<file path="src/rtl/z16_pkg.sv">
// Shared Z16 definitions: fetch state encoding, datapath widths and fetch constants.
package z16_pkg;

    localparam int Z16_INSTR_W = 16;
    localparam int Z16_ADDR_W  = 16;

    localparam logic [Z16_ADDR_W-1:0]  Z16_PC_STEP   = 16'd2;
    localparam logic [Z16_INSTR_W-1:0] Z16_HALT_WORD = 16'h0000;

    typedef enum logic [1:0] {
        ST_IDLE = 2'd0,
        ST_RUN  = 2'd1,
        ST_HALT = 2'd2
    } z16_state_e;

    // Instructions are halfword aligned, so bit 0 of any target is dropped.
    function automatic logic [Z16_ADDR_W-1:0] z16_align(input logic [Z16_ADDR_W-1:0] addr);
        return {addr[Z16_ADDR_W-1:1], 1'b0};
    endfunction

endpackage

</file>
<file path="src/rtl/z16_if_id_reg.sv">
// IF/ID pipeline register: valid bit plus the fetched instruction and its PC.
module z16_if_id_reg
    import z16_pkg::*;
(
    input  logic                   i_clk,
    input  logic                   i_rst_n,
    input  logic                   i_capture,
    input  logic                   i_flush,
    input  logic [Z16_INSTR_W-1:0] i_instr,
    input  logic [Z16_ADDR_W-1:0]  i_pc,
    output logic                   o_valid,
    output logic [Z16_INSTR_W-1:0] o_instr,
    output logic [Z16_ADDR_W-1:0]  o_pc
);

    // Flush clears only the valid bit; capture loads a new word and sets valid;
    // with neither asserted everything holds, which is how a stall is presented.
    logic                   valid_d, valid_q;
    logic [Z16_INSTR_W-1:0] instr_d, instr_q;
    logic [Z16_ADDR_W-1:0]  pc_d,    pc_q;

    always_comb begin
        valid_d = valid_q;
        instr_d = instr_q;
        pc_d    = pc_q;
        if (i_flush) begin
            valid_d = 1'b0;
        end else if (i_capture) begin
            valid_d = 1'b1;
            instr_d = i_instr;
            pc_d    = i_pc;
        end
    end

    always_ff @(posedge i_clk or negedge i_rst_n) begin
        if (!i_rst_n) begin
            valid_q <= 1'b0;
            instr_q <= '0;
            pc_q    <= '0;
        end else begin
            valid_q <= valid_d;
            instr_q <= instr_d;
            pc_q    <= pc_d;
        end
    end

    assign o_valid = valid_q;
    assign o_instr = instr_q;
    assign o_pc    = pc_q;

endmodule

</file>
<file path="src/rtl/z16_fetch_unit.sv">
// Z16 fetch stage: owns the PC and fetch FSM, feeds the IF/ID register.
// Optional halt-on-zero-word behaviour is enabled by defining Z16_FETCH_HALT_EN.
module z16_fetch_unit
    import z16_pkg::*;
#(
    parameter logic [Z16_ADDR_W-1:0] RESET_PC = 16'h0000
) (
    input  logic                   i_clk,
    input  logic                   i_rst_n,
    output logic [Z16_ADDR_W-1:0]  o_imem_addr,
    input  logic [Z16_INSTR_W-1:0] i_imem_instr,
    input  logic                   i_stall,
    input  logic                   i_redirect,
    input  logic [Z16_ADDR_W-1:0]  i_redirect_addr,
    output logic                   o_valid,
    output logic [Z16_INSTR_W-1:0] o_instr,
    output logic [Z16_ADDR_W-1:0]  o_pc,
    output logic                   o_halted,
    output logic [1:0]             o_dbg_state
);

    z16_state_e            state_d, state_q;
    logic [Z16_ADDR_W-1:0] pc_d, pc_q;
    logic                  capture;
    logic                  flush;
`ifdef Z16_FETCH_HALT_EN
    logic                  halted_d, halted_q;
`endif

    // Priority per edge: redirect, then stall, then the per-state action.
    always_comb begin
        state_d = state_q;
        pc_d    = pc_q;
        capture = 1'b0;
        flush   = 1'b0;
`ifdef Z16_FETCH_HALT_EN
        halted_d = halted_q;
`endif
        if (i_redirect) begin
            pc_d    = z16_align(i_redirect_addr);
            state_d = ST_RUN;
            flush   = 1'b1;
`ifdef Z16_FETCH_HALT_EN
            halted_d = 1'b0;
`endif
        end else if (!i_stall) begin
            case (state_q)
                ST_IDLE: state_d = ST_RUN;
                ST_RUN: begin
`ifdef Z16_FETCH_HALT_EN
                    if (i_imem_instr == Z16_HALT_WORD) begin
                        // PC stays on the zero word so a debugger sees where fetch stopped.
                        state_d  = ST_HALT;
                        flush    = 1'b1;
                        halted_d = 1'b1;
                    end else begin
                        capture = 1'b1;
                        pc_d    = pc_q + Z16_PC_STEP;
                    end
`else
                    capture = 1'b1;
                    pc_d    = pc_q + Z16_PC_STEP;
`endif
                end
                ST_HALT: state_d = ST_HALT;
                default: state_d = ST_IDLE;
            endcase
        end
    end

    always_ff @(posedge i_clk or negedge i_rst_n) begin
        if (!i_rst_n) begin
            state_q <= ST_IDLE;
            pc_q    <= RESET_PC;
        end else begin
            state_q <= state_d;
            pc_q    <= pc_d;
        end
    end

`ifdef Z16_FETCH_HALT_EN
    always_ff @(posedge i_clk or negedge i_rst_n) begin
        if (!i_rst_n) begin
            halted_q <= 1'b0;
        end else begin
            halted_q <= halted_d;
        end
    end
    assign o_halted = halted_q;
`else
    assign o_halted = 1'b0;
`endif

    z16_if_id_reg u_if_id (
        .i_clk     (i_clk),
        .i_rst_n   (i_rst_n),
        .i_capture (capture),
        .i_flush   (flush),
        .i_instr   (i_imem_instr),
        .i_pc      (pc_q),
        .o_valid   (o_valid),
        .o_instr   (o_instr),
        .o_pc      (o_pc)
    );

    assign o_imem_addr = pc_q;
    assign o_dbg_state = state_q;

endmodule
</file>
<file path="config.mk">
export PLATFORM = ihp-sg13g2
export DESIGN_NAME = z16_fetch_unit
export DESIGN_NICKNAME = d
export VERILOG_FILES = /design/src/rtl/z16_pkg.sv /design/src/rtl/z16_if_id_reg.sv /design/src/rtl/z16_fetch_unit.sv
export SDC_FILE = /design/constraint.sdc
export NUM_CORES = 1
export LEC_CHECK = 0
export BUFFER_PORTS_ARGS = -buffer_cell sg13g2_buf_2
export CAP_MARGIN = 20
export CELL_PAD_IN_SITES_DETAIL_PLACEMENT = 1
export CELL_PAD_IN_SITES_GLOBAL_PLACEMENT = 1
export CORE_MARGIN = 18
export CORE_UTILIZATION = 40
export CTS_BUF_LIST = sg13g2_buf_8
export CTS_CLUSTER_DIAMETER = 100
export DETAILED_ROUTE_END_ITERATION = 10
export GPL_TIMING_DRIVEN = 1
export PLACE_DENSITY_LB_ADDON = 0.1
export REMOVE_ABC_BUFFERS = 1
export SETUP_SLACK_MARGIN = 0.4
export SYNTH_ARGS = -nofsm -noshare
export SYNTH_HDL_FRONTEND = slang
export SYNTH_SLANG_ARGS = --single-unit
</file>
<file path="constraint.sdc">
create_clock -name i_clk -period 1.75 [get_ports i_clk]
set_clock_uncertainty 0.1 [all_clocks]
set_input_delay 0.2625 -clock i_clk [delete_from_list [all_inputs] [get_ports i_clk]]
set_output_delay 0.2625 -clock i_clk [all_outputs]
set_load 0.02 [all_outputs]
</file>
# After elaboration in Yosys (flattened, before gate mapping)
# Index checks and enable logic that the tools add are counted.
# W data, S select, Z words.
[word_totals]
reg_bits = 51
in_bits = 36
wordCells = 29
[op_classes]
add_sub_neg = 1
n_eq_ne = 4
n_mux = 12
bitwise = 1
reduce_logical = 6
[ops]
columns = ["op", "count"]
rows = [
  ["$mux W16", 3],
  ["$add A16 B2 Y16 const B", 1],
  ["$mux W1", 6],
  ["$pmux W2 S3", 1],
  ["$reduce_and A2 Y1", 3],
  ["$mux W2", 2],
  ["$reduce_bool A2 Y1", 2],
  ["$eq A2 B1 Y1 const B", 1],
  ["$eq A2 B2 Y1 const B", 1],
  ["$logic_not A2 Y1", 1],
  ["$ne A2 B1 Y1 const B", 1],
  ["$ne A2 B2 Y1 const B", 1],
  ["$not A1 Y1", 1],
]

# Logic depth before layout (Yosys ltp)
# Gate-level depths: netlist (run 1).
[logic_depth]
word_depth = 6
depth_mapped = 5

# Modules after synthesis
# Synthesis (run 1) repeated with hierarchy kept, for this count alone.
[hier_totals]
hier_cells = 202
hier_area_um2 = 4294.5
[by_module_without_submodules]
columns = ["module", "n_inst", "cells_per_inst", "area_each_um2"]
rows = [
  ["z16_if_id_reg", 1, 72, 2387.8],
  ["z16_fetch_unit", 1, 130, 1906.7],
]

# Worst setup path before layout (run 1)
# Ideal clock, no wire load.
[synth_timing]
kind = "reg-to-reg"
startpoint = "register state_q[0], in the netlist o_dbg_state[0]"
endpoint = "register u_if_id.pc_q[2], in the netlist u_if_id.o_pc[2]"
arrival_ns = 0.978
required_time_ns = 1.526
slack_ns = 0.548
path_stages_with_launch = 6
cell_sequence = "dfrbpq_1 -> nor2b_2 -> nand2_1 -> nor2_2 -> buf_8 -> mux2_2"
[synth_via]
elab_chain_len = 5
[synth_lines]
columns = ["element", "line_no", "text"]
rows = [
  ["start: declaration", "z16_fetch_unit.sv:22", "z16_state_e state_d, state_q;"],
  ["start signal: assignment", "z16_fetch_unit.sv:76", "state_q <= state_d;"],
  ["$eq A2 B1 Y1", "z16_fetch_unit.sv:47", "case (state_q)"],
  ["$mux W1", "z16_fetch_unit.sv:47", ""],
  ["$mux W1", "z16_fetch_unit.sv:46", "end else if (!i_stall) begin"],
  ["$mux W1", "z16_fetch_unit.sv:39", "if (i_redirect) begin"],
  ["$reduce_and A2 Y1 (no line)", "-", ""],
  ["end signal: assignment", "z16_if_id_reg.sv:43", "pc_q <= pc_d;"],
  ["end: declaration", "z16_if_id_reg.sv:20", "logic [Z16_ADDR_W-1:0] pc_d, pc_q;"],
]
# Every way passes these cells.
# A chain may end at the register's enable or synchronous reset.

# Final worst setup path (run 1)
# Ends and elaborated chain as after synthesis.

==> impl_metrics.yaml, run 1 <==
detailed_routing:
  detail_route.wl_per_cell_um: 29.0
  drc: 0
  drt_first_pass_iters: 4
  vias_per_cell: 5.65
  wl_um: 8730
  routed-via-count: 1700
  drtIter0Drc: 80
  antenna_left: 0
power:
  power.density_nw_per_um2: 559
  leakagePower_nw: 304
  fin_total_pwr_mw: 2.87
  peakVddDrop_v: 0.00372
sta:
  final.setup.tns_ns: 0
  period_minus_slack_ns: 1.29
  fmax_mhz: 777
  tightest_slew_ns: 0.236
  maxSlewViolCount: 0
  setup_viol: 0
  rsz0062_at_grt: "true"
  hold_violations: 0
  max_slew_margin_pct: 90.6
  finalCritPeriodShare_pct: 73.5
  worst_slack_ns: 0.463
  fanout_violations: 0
  hold_ws_ns: 0.153
place:
  hpwl_um: 6760
  dp_slack_ns: 0.252
  dpl_cell_area_um2: 4850
  globalplace.congestion: 0.527
  numPortBuffers: 83
  placed_cells: 283
cts:
  insertion_delay_ns: 0.17
  htree_levels: 3
  clockRootBuffer: "buf_8"
  cts_tree: "built"
  clk_path_buf_depth: 2
  clkTransAtPathRegs_ns: 0.03
  clock_sink_count: 49
  cts_buffers: 9
critical_path:
  regToRegSetupSlack_ns: 0.46
  end_kind: "flip-flop"
  r2r_start: "o_dbg_state[0]$_DFFE_PN0P_"
  startpoint_type: "flip-flop"
  cp_data_required_time_ns: 1.71
  worst-r2r-cell-count: 5
  crit_arrival_ns: 1.25
  crit_fanout: 6
  worstSetupPathType: "reg -> reg"
  reg2reg_to: "u_if_id.o_pc[2]$_DFFE_PN0P_"
  crit_start: "o_dbg_state[0]$_DFFE_PN0P_"
  crit_path_end: "u_if_id.o_pc[2]$_DFFE_PN0P_"
die:
  start_util_pct: 41.3
  io_pins: 88
  taps: 0
  dieArea_um2: 18800
  std_cell_rows: 26
  die_width_um: 137
  die_y_um: 137
  core_um2: 9910
finish:
  final_nets: 332
  stdcell_count: 301
  diodes: 0
  postLayoutCoreUtil_pct: 51.9
  syn2layout_area_growth_pct: 25.7
  layout-drive-gt1-share_pct: 34.2
  fillers: 646
  final_area_um2: 5140
synthesis:
  synth_top_area_share_pct: 58.7
  synth_ff_type: "dfrbpq_1"
  synthTopCellsByArea: "dfrbpq_1, mux2_1, o21ai_1, nand2_1, nand3_1"
  synth-seq-cells: 49
  synth_cells: 191
  yosys.cell_count.top_type: "dfrbpq_1"
  synth_area_um2: 4090
  yosys_warnings: 1
  avgSynthCellArea_um2: 21.4
  ys_seq_area_share_pct: 58.7
  synth_top_area_cell: "dfrbpq_1"
  synth_common_cells: "dfrbpq_1, mux2_1, nand2_1"
  yosysUniqueCellTypes: 31
worst_hold_path:
  min_path_type: "in -> reg"
run:
  drv_cap: 0
global_routing:
  track_usage_pct: 6.45
  grt_pass1_vias: 1981
  overflow: 0
  grt_max_degree: 9
  grt_pass1_wl_um: 13600
  antenna_found_initial: 0
status:
  status: "complete, no violations"
## critical path: stages (launching register included)
cell and delay (ns):
dfrbpq_1 0.21, nor2b_2 0.19, nand2_1 0.15, nor2_2 0.15
buf_1 0.17, mux2_2 0.20
## worst min path at each step
stage	slack [ns]	endpoint	startpoint	depth (start not counted)
after floorplan	0.22	u_if_id.o_valid$_DFFE_PN0P_	i_redirect	1
after global placement	0.18	u_if_id.o_valid$_DFFE_PN0P_	u_if_id.o_valid$_DFFE_PN0P_	2
after detailed placement	0.19	u_if_id.o_valid$_DFFE_PN0P_	u_if_id.o_valid$_DFFE_PN0P_	2
after CTS	0.14	o_imem_addr[8]$_DFFE_PN0P_	i_redirect_addr[8]	3
after global routing	0.14	o_imem_addr[6]$_DFFE_PN0P_	i_redirect_addr[6]	3
final	0.15	o_imem_addr[8]$_DFFE_PN0P_	i_redirect_addr[8]	3
## metal layers
layer | vias up | GRT usage [%] | wire (um)
Metal5 | - | 0 | 0
Metal4 | 0 | 0 | 10
Metal1 | 924 | - | -
Metal2 | 772 | 16.6 | 4860
Metal3 | 4 | 10.0 | 3850
## registers in the layout, summed over array words and instances (netlist names)
name             cells
o_imem_addr         15
u_if_id.o_instr     16
u_if_id.o_pc        15
o_dbg_state          2
u_if_id.o_valid      1
## report_power, final
group | internal [mW] | total, mW | switching, mW
Clock | 0.391 | 0.679 | 0.288
Sequential | 1.69 | 1.76 | 0.0728
Combinational | 0.204 | 0.428 | 0.224
## kinds of logic (layout without fill, tap and decap cells)
family,count (synthesis),count (layout),synth area share (%)
AOI/OAI and AO/OA,18,18,4.13
DFF,49,49,58.7
buffers and inverters,15,123,4.04
xor gates and xnor gates,8,8,2.84
muxes,32,32,14.2
and+or+nand+nor,68,68,15.8
other,1,3,0.178
## layout make-up
cell class	count	area, um2	area share (%)
Clock buffer	9	212	4.13
Clock inverter	7	38.1	0.742
Inverter	4	21.8	0.424
Multi-Input combinational cell	126	1530	29.7
Sequential cell	49	2400	46.7
Tie cell	3	21.8	0.424
Timing Repair Buffer	103	918	17.9
## cell usage in the layout, fill, tap and decap left out, drive strengths merged
cell | netlist | final
nand3 | 11 | 11
mux2 | 32 | 32
buf | 11 | 112
nor2 | 4 | 4
a21oi | 2 | 2
inv | 4 | 11
and4 | 1 | 1
or2 | 3 | 3
or4 | 5 | 5
and3 | 1 | 1
o21ai | 14 | 14
a21o | 1 | 1
xor2 | 3 | 3
a22oi | 1 | 1
nand2b | 4 | 4
xnor2 | 5 | 5
dfrbpq | 49 | 49
nand2 | 17 | 17
nor3 | 3 | 3
nor4 | 4 | 4
nand4 | 5 | 5
and2 | 2 | 2
nor2b | 7 | 7
nand3b | 1 | 1
tielo | 1 | 3
## what timing repair did
action                                  4_1_cts  5_1_grt
endpoints found under the setup margin       27       14
setup buffers                                 1        1
gates resized for setup                       2        2
hold buffers                                  0        0
pin swaps                                     1        1
Note: power is estimated with default switching activity, not from simulation.
==> inputs of run 2 (changes only) <==
ABC_AREA = 1   (was default)
CORE_UTILIZATION = 36   (was 40)
clock period = 1 ns   (was 1.75 ns; I/O delays follow)
==> run 2 against run 1 <==
The flow now finishes with violations (negative setup slack). Synthesized cell count is 4.7% higher. Critical path depth is 5 higher. First-iteration DRC count is 86% higher. Combinational power grew to 3.9 times the previous value. Count of clock-buffer cells in the layout stayed put. Routed wire length is 34% higher. Critical path type unchanged.
==> impl_metrics.yaml, run 2 <==
status:
  status: "complete, but fails checks"
  violations: "negative setup slack"
synthesis:
  yosys_warnings: 1
  synth_ff_type: "dfrbpq_1"
  synth_common_cells: "dfrbpq_1, mux2_1, inv_1"
  synth_comb_area_leader: "simple AND/OR/NAND/NOR gates"
  ys_seq_area_share_pct: 61.6
  yosysUniqueCellTypes: 23
  synth_compound_area_share_pct: 8.70
  yosys.cell_count.top_type: "dfrbpq_1"
  synth_cells: 200
  yosys.area_share.simple_pct: 13.0
  synth_top_area_cell: "dfrbpq_1"
  synthTopCellsByArea: "dfrbpq_1, mux2_1, nor2_1, nand2_1, inv_1"
  synth_area_um2: 3900
  synth-seq-cells: 49
  avgSynthCellArea_um2: 19.5
  synth_top_area_share_pct: 61.6
  synth_mux_area_share_pct: 9.78
  synth_xor_area_share_pct: 1.49
die:
  io_pins: 88
  die_y_um: 140
  taps: 0
  start_util_pct: 36.8
  dieArea_um2: 19600
  core_um2: 10600
  die_width_um: 140
  std_cell_rows: 27
place:
  numPortBuffers: 83
  dpl_cell_area_um2: 5110
  globalplace.congestion: 0.491
  hpwl_um: 7240
detailed_routing:
  drc: 0
  routed-via-count: 2180
  antenna_left: 0
  wl_metal2_um: 6840
  wl_metal4_um: 153
  vias_per_cell: 5.36
  drt_first_pass_iters: 4
  wl_metal3_um: 4740
  detail_route.wl_per_cell_um: 28.8
  wl_um: 11700
  drtIter0Drc: 149
sta:
  fanout_violations: 0
  setup_viol: 47
  rsz0062_at_grt: "true"
  worst_slack_ns: -0.432
  finalCritPeriodShare_pct: 143
  fmax_mhz: 698
  hold_ws_ns: 0.0470
  tightest_slew_ns: 0.176
  max_slew_margin_pct: 93.0
  period_minus_slack_ns: 1.43
  hold_violations: 0
  final.setup.tns_ns: -8.98
  maxSlewViolCount: 0
power:
  p_int_mw: 4.80
  peakVddDrop_v: 0.00822
  clock_power_share_pct: 19.8
  swShare_pct: 21.3
  p_comb_share_pct: 27.5
  power.density_nw_per_um2: 822
  seqPwrFrac_pct: 52.8
  fin_total_pwr_mw: 6.10
  leakagePower_nw: 249
  p_switching_mw: 1.30
cts:
  insertion_delay_ns: 0.18
  clkTransAtPathRegs_ns: 0.03
  clk_path_buf_depth: 2
  cts-hold-fix-buffers: 0
  cts_tree: "built"
  htree_levels: 3
  clock_sink_count: 49
  clockRootBuffer: "buf_8"
  cts_buffers: 9
critical_path:
  crit_fanout: 3
  slowest_stage: "dfrbpq_1"
  crit_arrival_ns: 1.38
  path_cells: "inv_2 > nor3_2 > nand3_1 > nor3_2 > nand3_1 > nor3_2 > nand2_2 > nand2_2 > nand3_1 > nand2_1"
  worstSetupPathType: "reg -> reg"
  cp_data_required_time_ns: 0.95
  critical_path.max_stage_delay_ns: 0.21
  startpoint_type: "flip-flop"
  end_kind: "flip-flop"
global_routing:
  grt_pass1_vias: 2349
  track_usage_pct: 7.61
  grt_pass1_wl_um: 16400
  grt_max_degree: 9
  antenna_found_initial: 0
  overflow: 0
finish:
  largest_reg_flops: 16
  final_area_um2: 7420
  syn2layout_area_growth_pct: 90.5
  layout_common_cells: "buf_8, buf_1, buf_2, dfrbpq_2"
  final_nets: 438
  seq_area_um2: 2480
  layout-drive-gt1-share_pct: 55.5
  postLayoutCoreUtil_pct: 70.1
  fillers: 590
  multi_input_area_um2: 1410
  final_common_cell: "buf_8"
  diodes: 0
worst_hold_path:
  min_path_type: "in -> reg"
run:
  drv_cap: 0
run 2: cell count changes after synthesis, sizes merged, moves of 3 or more:
cell | previous run | this run
a21oi | 2 | 12
a22oi | 1 | 9
inv | 4 | 20
mux2 | 32 | 21
nand2b | 4 | 1
nand4 | 5 | 0
nor2 | 4 | 19
nor2b | 7 | 2
nor4 | 4 | 0
o21ai | 14 | 10
or4 | 5 | 0
xor2 | 3 | 0
run 2: final timing paths:
kind / cells past startpoint / startpoint / end / slack [ns]
min: 3 / i_redirect_addr[5] / o_imem_addr[5]$_DFFE_PN0P_ / 0.05
max: 10 / o_imem_addr[3]$_DFFE_PN0P_ / o_imem_addr[14]$_DFFE_PN0P_ / -0.43
max in group asynchronous: 3 / i_rst_n / o_dbg_state[0]$_DFFE_PN0P_ / 0.44
min reg2reg: 2 / u_if_id.o_pc[15]$_DFFE_PN0P_ / u_if_id.o_pc[15]$_DFFE_PN0P_ / 0.21
max reg2reg: 10 / o_imem_addr[3]$_DFFE_PN0P_ / o_imem_addr[14]$_DFFE_PN0P_ / -0.43
min in group asynchronous: 1 / i_rst_n / u_if_id.o_pc[8]$_DFFE_PN0P_ / 0.10
run 2: worst max-delay path: cells and delay by family, from the launching register on:
| family | cells | cell delay [ns] |
|---|---|---|
| AND/OR/NAND/NOR | 9 | 0.94 |
| flip-flops | 1 | 0.21 |
| buffers and inverters | 1 | 0.05 |
run 2: layer usage:
metal | vias up | track usage, % | share of wire [%]
Metal1 | 1118 | - | -
Metal2 | 1034 | 20.4 | 58
Metal3 | 28 | 11.2 | 40
Metal4 | 0 | 0 | 1.3
Metal5 | - | 0 | 0
run 2: area by class of cell:
| cell class | count | share of cell area (%) |
|---|---|---|
| clock buffer | 9 | 2.86 |
| multi-input combinational | 119 | 19.0 |
| inverter | 20 | 1.71 |
| timing repair buffer | 200 | 42.1 |
| sequential | 49 | 33.4 |
| tie | 3 | 0.293 |
| clock inverter | 7 | 0.513 |
run 2: metrics by stage:
step	worst slack [ns]	std cells
2_1_floorplan	-1.55	191
3_3_place_gp	-0.292	328
3_5_place_dp	-0.329	328
4_1_cts	-0.308	377
5_1_grt	-0.542	407
6_report	-0.432	407
run 2: cell families (layout without fill, tap and decap cells):
kind of cell	after synthesis	in the layout
compound gates	34	34
buf+inv	31	236
mux	21	21
simple gates	60	60
xor+xnor	4	4
other cells	1	3
flops	49	49
run 2: repair_timing:
action                     in CTS  in global routing
cloned                          0                  0
resized for setup             156                 44
setup endpoints to repair     128                 98
pin swaps                       5                 10
setup buffers                  33                 30
run 2: power groups by stage:
stage	registers (mW)	clock network [mW]	logic [mW]
2_1_floorplan	3.27	0	0.245
3_3_place_gp	3.10	0	0.886
3_5_place_dp	3.10	0	0.891
4_1_cts	3.21	1.21	1.50
5_1_grt	3.24	1.31	1.77
6_report	3.22	1.21	1.67
==> inputs of run 3 (changes only) <==
CORE_UTILIZATION = 35   (was 36)
CTS_BUF_LIST = sg13g2_buf_16   (was sg13g2_buf_8)
==> run 3 against run 2 <==
The flow still finishes with violations (negative setup slack). Utilization is 2.3 points higher. Register-to-register slack worse by 0.18 ns. Sequential power hardly changed. Count of clock-buffer cells in the layout stayed put. Design area is 4.7% higher. Critical path depth stayed put. Sequential share of layout area is 1.4 points lower. Highest routed layer is now Metal5. Global-route usage is 0.54 points higher. Die area is 2.1% higher. Critical path type unchanged. Fmax is 11% lower. Flip-flop and latch count stayed put. Worst hold slack better by 0.027 ns.
==> impl_metrics.yaml, run 3 (synthesized netlist as in run 2, its figures left out) <==
sta:
  max_slew_margin_pct: 92.1
  rsz0062_at_grt: "true"
  fmax_mhz: 620
  tightest_slew_ns: 0.198
  hold_violations: 0
  finalCritPeriodShare_pct: 161
  maxSlewViolCount: 0
  worst_slack_ns: -0.614
  fanout_violations: 0
  period_minus_slack_ns: 1.61
  setup_viol: 47
finish:
  layout-drive-gt1-share_pct: 55.0
  multi_input_area_um2: 1400
  diodes: 0
  final_nets: 451
  largest_reg_flops: 16
  syn2layout_area_growth_pct: 99.4
  layout_common_cells: "buf_1, buf_8, buf_2, dfrbpq_2, buf_16"
  fillers: 591
  postLayoutCoreUtil_pct: 72.4
  seq_area_um2: 2490
  final_common_cell: "buf_1"
power:
  peakVddDrop_v: 0.00807
  leakagePower_nw: 242
  power.density_nw_per_um2: 902
global_routing:
  antenna_found_initial: 0
  grt_max_degree: 9
  track_usage_pct: 8.15
  overflow: 0
  grt_pass1_wl_um: 17500
  grt_pass1_vias: 2330
run:
  drv_cap: 0
die:
  io_pins: 88
  taps: 0
  dieArea_um2: 20000
  core_um2: 10700
  start_util_pct: 36.3
  die_y_um: 142
  die_width_um: 142
  std_cell_rows: 27
critical_path:
  end_kind: "flip-flop"
  critical_path.max_stage_delay_ns: 0.19
  worstSetupPathType: "reg -> reg"
  slowest_stage: "dfrbpq_2"
  cp_data_required_time_ns: 0.94
  path_cells: "nand2_2 > nor3_2 > buf_1 > nand3_1 > nor3_2 > nand3_1 > buf_1 > and2_1 > nor3_1 > o21ai_1"
  startpoint_type: "flip-flop"
  crit_arrival_ns: 1.55
  crit_fanout: 3
detailed_routing:
  routed-via-count: 2332
  detail_route.wl_per_cell_um: 33.0
  drc: 0
  drt_first_pass_iters: 4
  drtIter0Drc: 130
  antenna_left: 0
  vias_per_cell: 5.55
  wl_um: 13800
place:
  globalplace.congestion: 0.510
  numPortBuffers: 83
  hpwl_um: 7420
  dp_slack_ns: -0.310
status:
  violations: "negative setup slack"
  status: "complete, but fails checks"
cts:
  cts_buffers: 9
  clk_path_buf_depth: 2
  clock_sink_count: 49
  htree_levels: 3
  clkTransAtPathRegs_ns: 0.02
  cts_tree: "built"
  clockRootBuffer: "buf_16"
  insertion_delay_ns: 0.16
worst_hold_path:
  min_path_type: "in -> reg"
==> run 3: cell types whose count changed in the layout (fill, tap and decap cells not counted), moves of 2 or more <==
cell      delta
buf_2        +5
a21oi_2      -3
nor2_2       -2
buf_1        +6
nor2_1       +2
buf_16      +10
buf_8        -7
dfrbpq_1     -3
dfrbpq_2     +3
a21oi_1      +3
==> run 3: final timing paths <==
check | start | to | slack, ns | cells past startpoint
worst max-delay path | o_imem_addr[2]$_DFFE_PN0P_ | o_imem_addr[12]$_DFFE_PN0P_ | -0.61 | 10
worst min-delay path | i_redirect_addr[5] | o_imem_addr[5]$_DFFE_PN0P_ | 0.07 | 3
worst max register to register | o_imem_addr[2]$_DFFE_PN0P_ | o_imem_addr[12]$_DFFE_PN0P_ | -0.61 | 10
worst min register to register | u_if_id.o_instr[12]$_DFFE_PN0P_ | u_if_id.o_instr[12]$_DFFE_PN0P_ | 0.23 | 1
max in group asynchronous | i_rst_n | u_if_id.o_pc[6]$_DFFE_PN0P_ | 0.40 | 3
min in group asynchronous | i_rst_n | o_imem_addr[7]$_DFFE_PN0P_ | 0.13 | 1
==> run 3: final cells by class <==
| cell class | count | area share (%) |
|---|---|---|
| clock buffers | 9 | 5.25 |
| clock inverters | 7 | 0.490 |
| multi-input cells | 119 | 18.0 |
| inverters | 20 | 1.56 |
| repair buffers | 213 | 42.4 |
| flip-flops and latches | 49 | 32.0 |
| tie cells | 3 | 0.280 |
==> run 3: metrics by stage <==
stage               std cells  setup TNS, ns  hold WS (ns)  area [um2]  power, mW
finish                    420          -9.72        0.0737        7770       7.01
floorplan                 191         -51.37         0.109        3820       3.52
global route              420         -12.13        0.0654        7770       7.23
CTS                       397          -5.21        0.0559        7220       6.73
global placement          330          -6.48         0.175        5120       3.99
detailed placement        330          -8.36         0.181        5120       4.00
==> run 3: power by group <==
group	switching [mW]	internal, mW
registers	0.174	3.06
logic	0.657	1.11
clock network	0.671	1.33
total	1.50	5.50
==> run 3: critical path: cells and delay by family (launching register included) <==
kind	cells	cell delay, ns
AO/OA/AOI/OAI	1	0.08
AND/OR/NAND/NOR	7	0.87
flip-flops	1	0.19
buffers and inverters	2	0.25
==> run 3: routing by layer <==
| layer | up-vias | GRT usage, % | routed length, um |
|---|---|---|---|
| Metal4 | 4 | 0.117 | 548 |
| Metal5 | - | 0 | 13 |
| Metal3 | 75 | 11.3 | 5120 |
| Metal1 | 1141 | - | - |
| Metal2 | 1112 | 22.6 | 8170 |
==> run 3: what timing repair did <==
| action | CTS | global route |
|---|---|---|
| endpoints found under the setup margin | 120 | 98 |
| cloned | 0 | 0 |
| hold buffers | 0 | 0 |
| setup buffers | 51 | 23 |
| gates resized for setup | 164 | 45 |
| endpoints found under the hold margin | 0 | 0 |
| pin swaps | 8 | 10 |
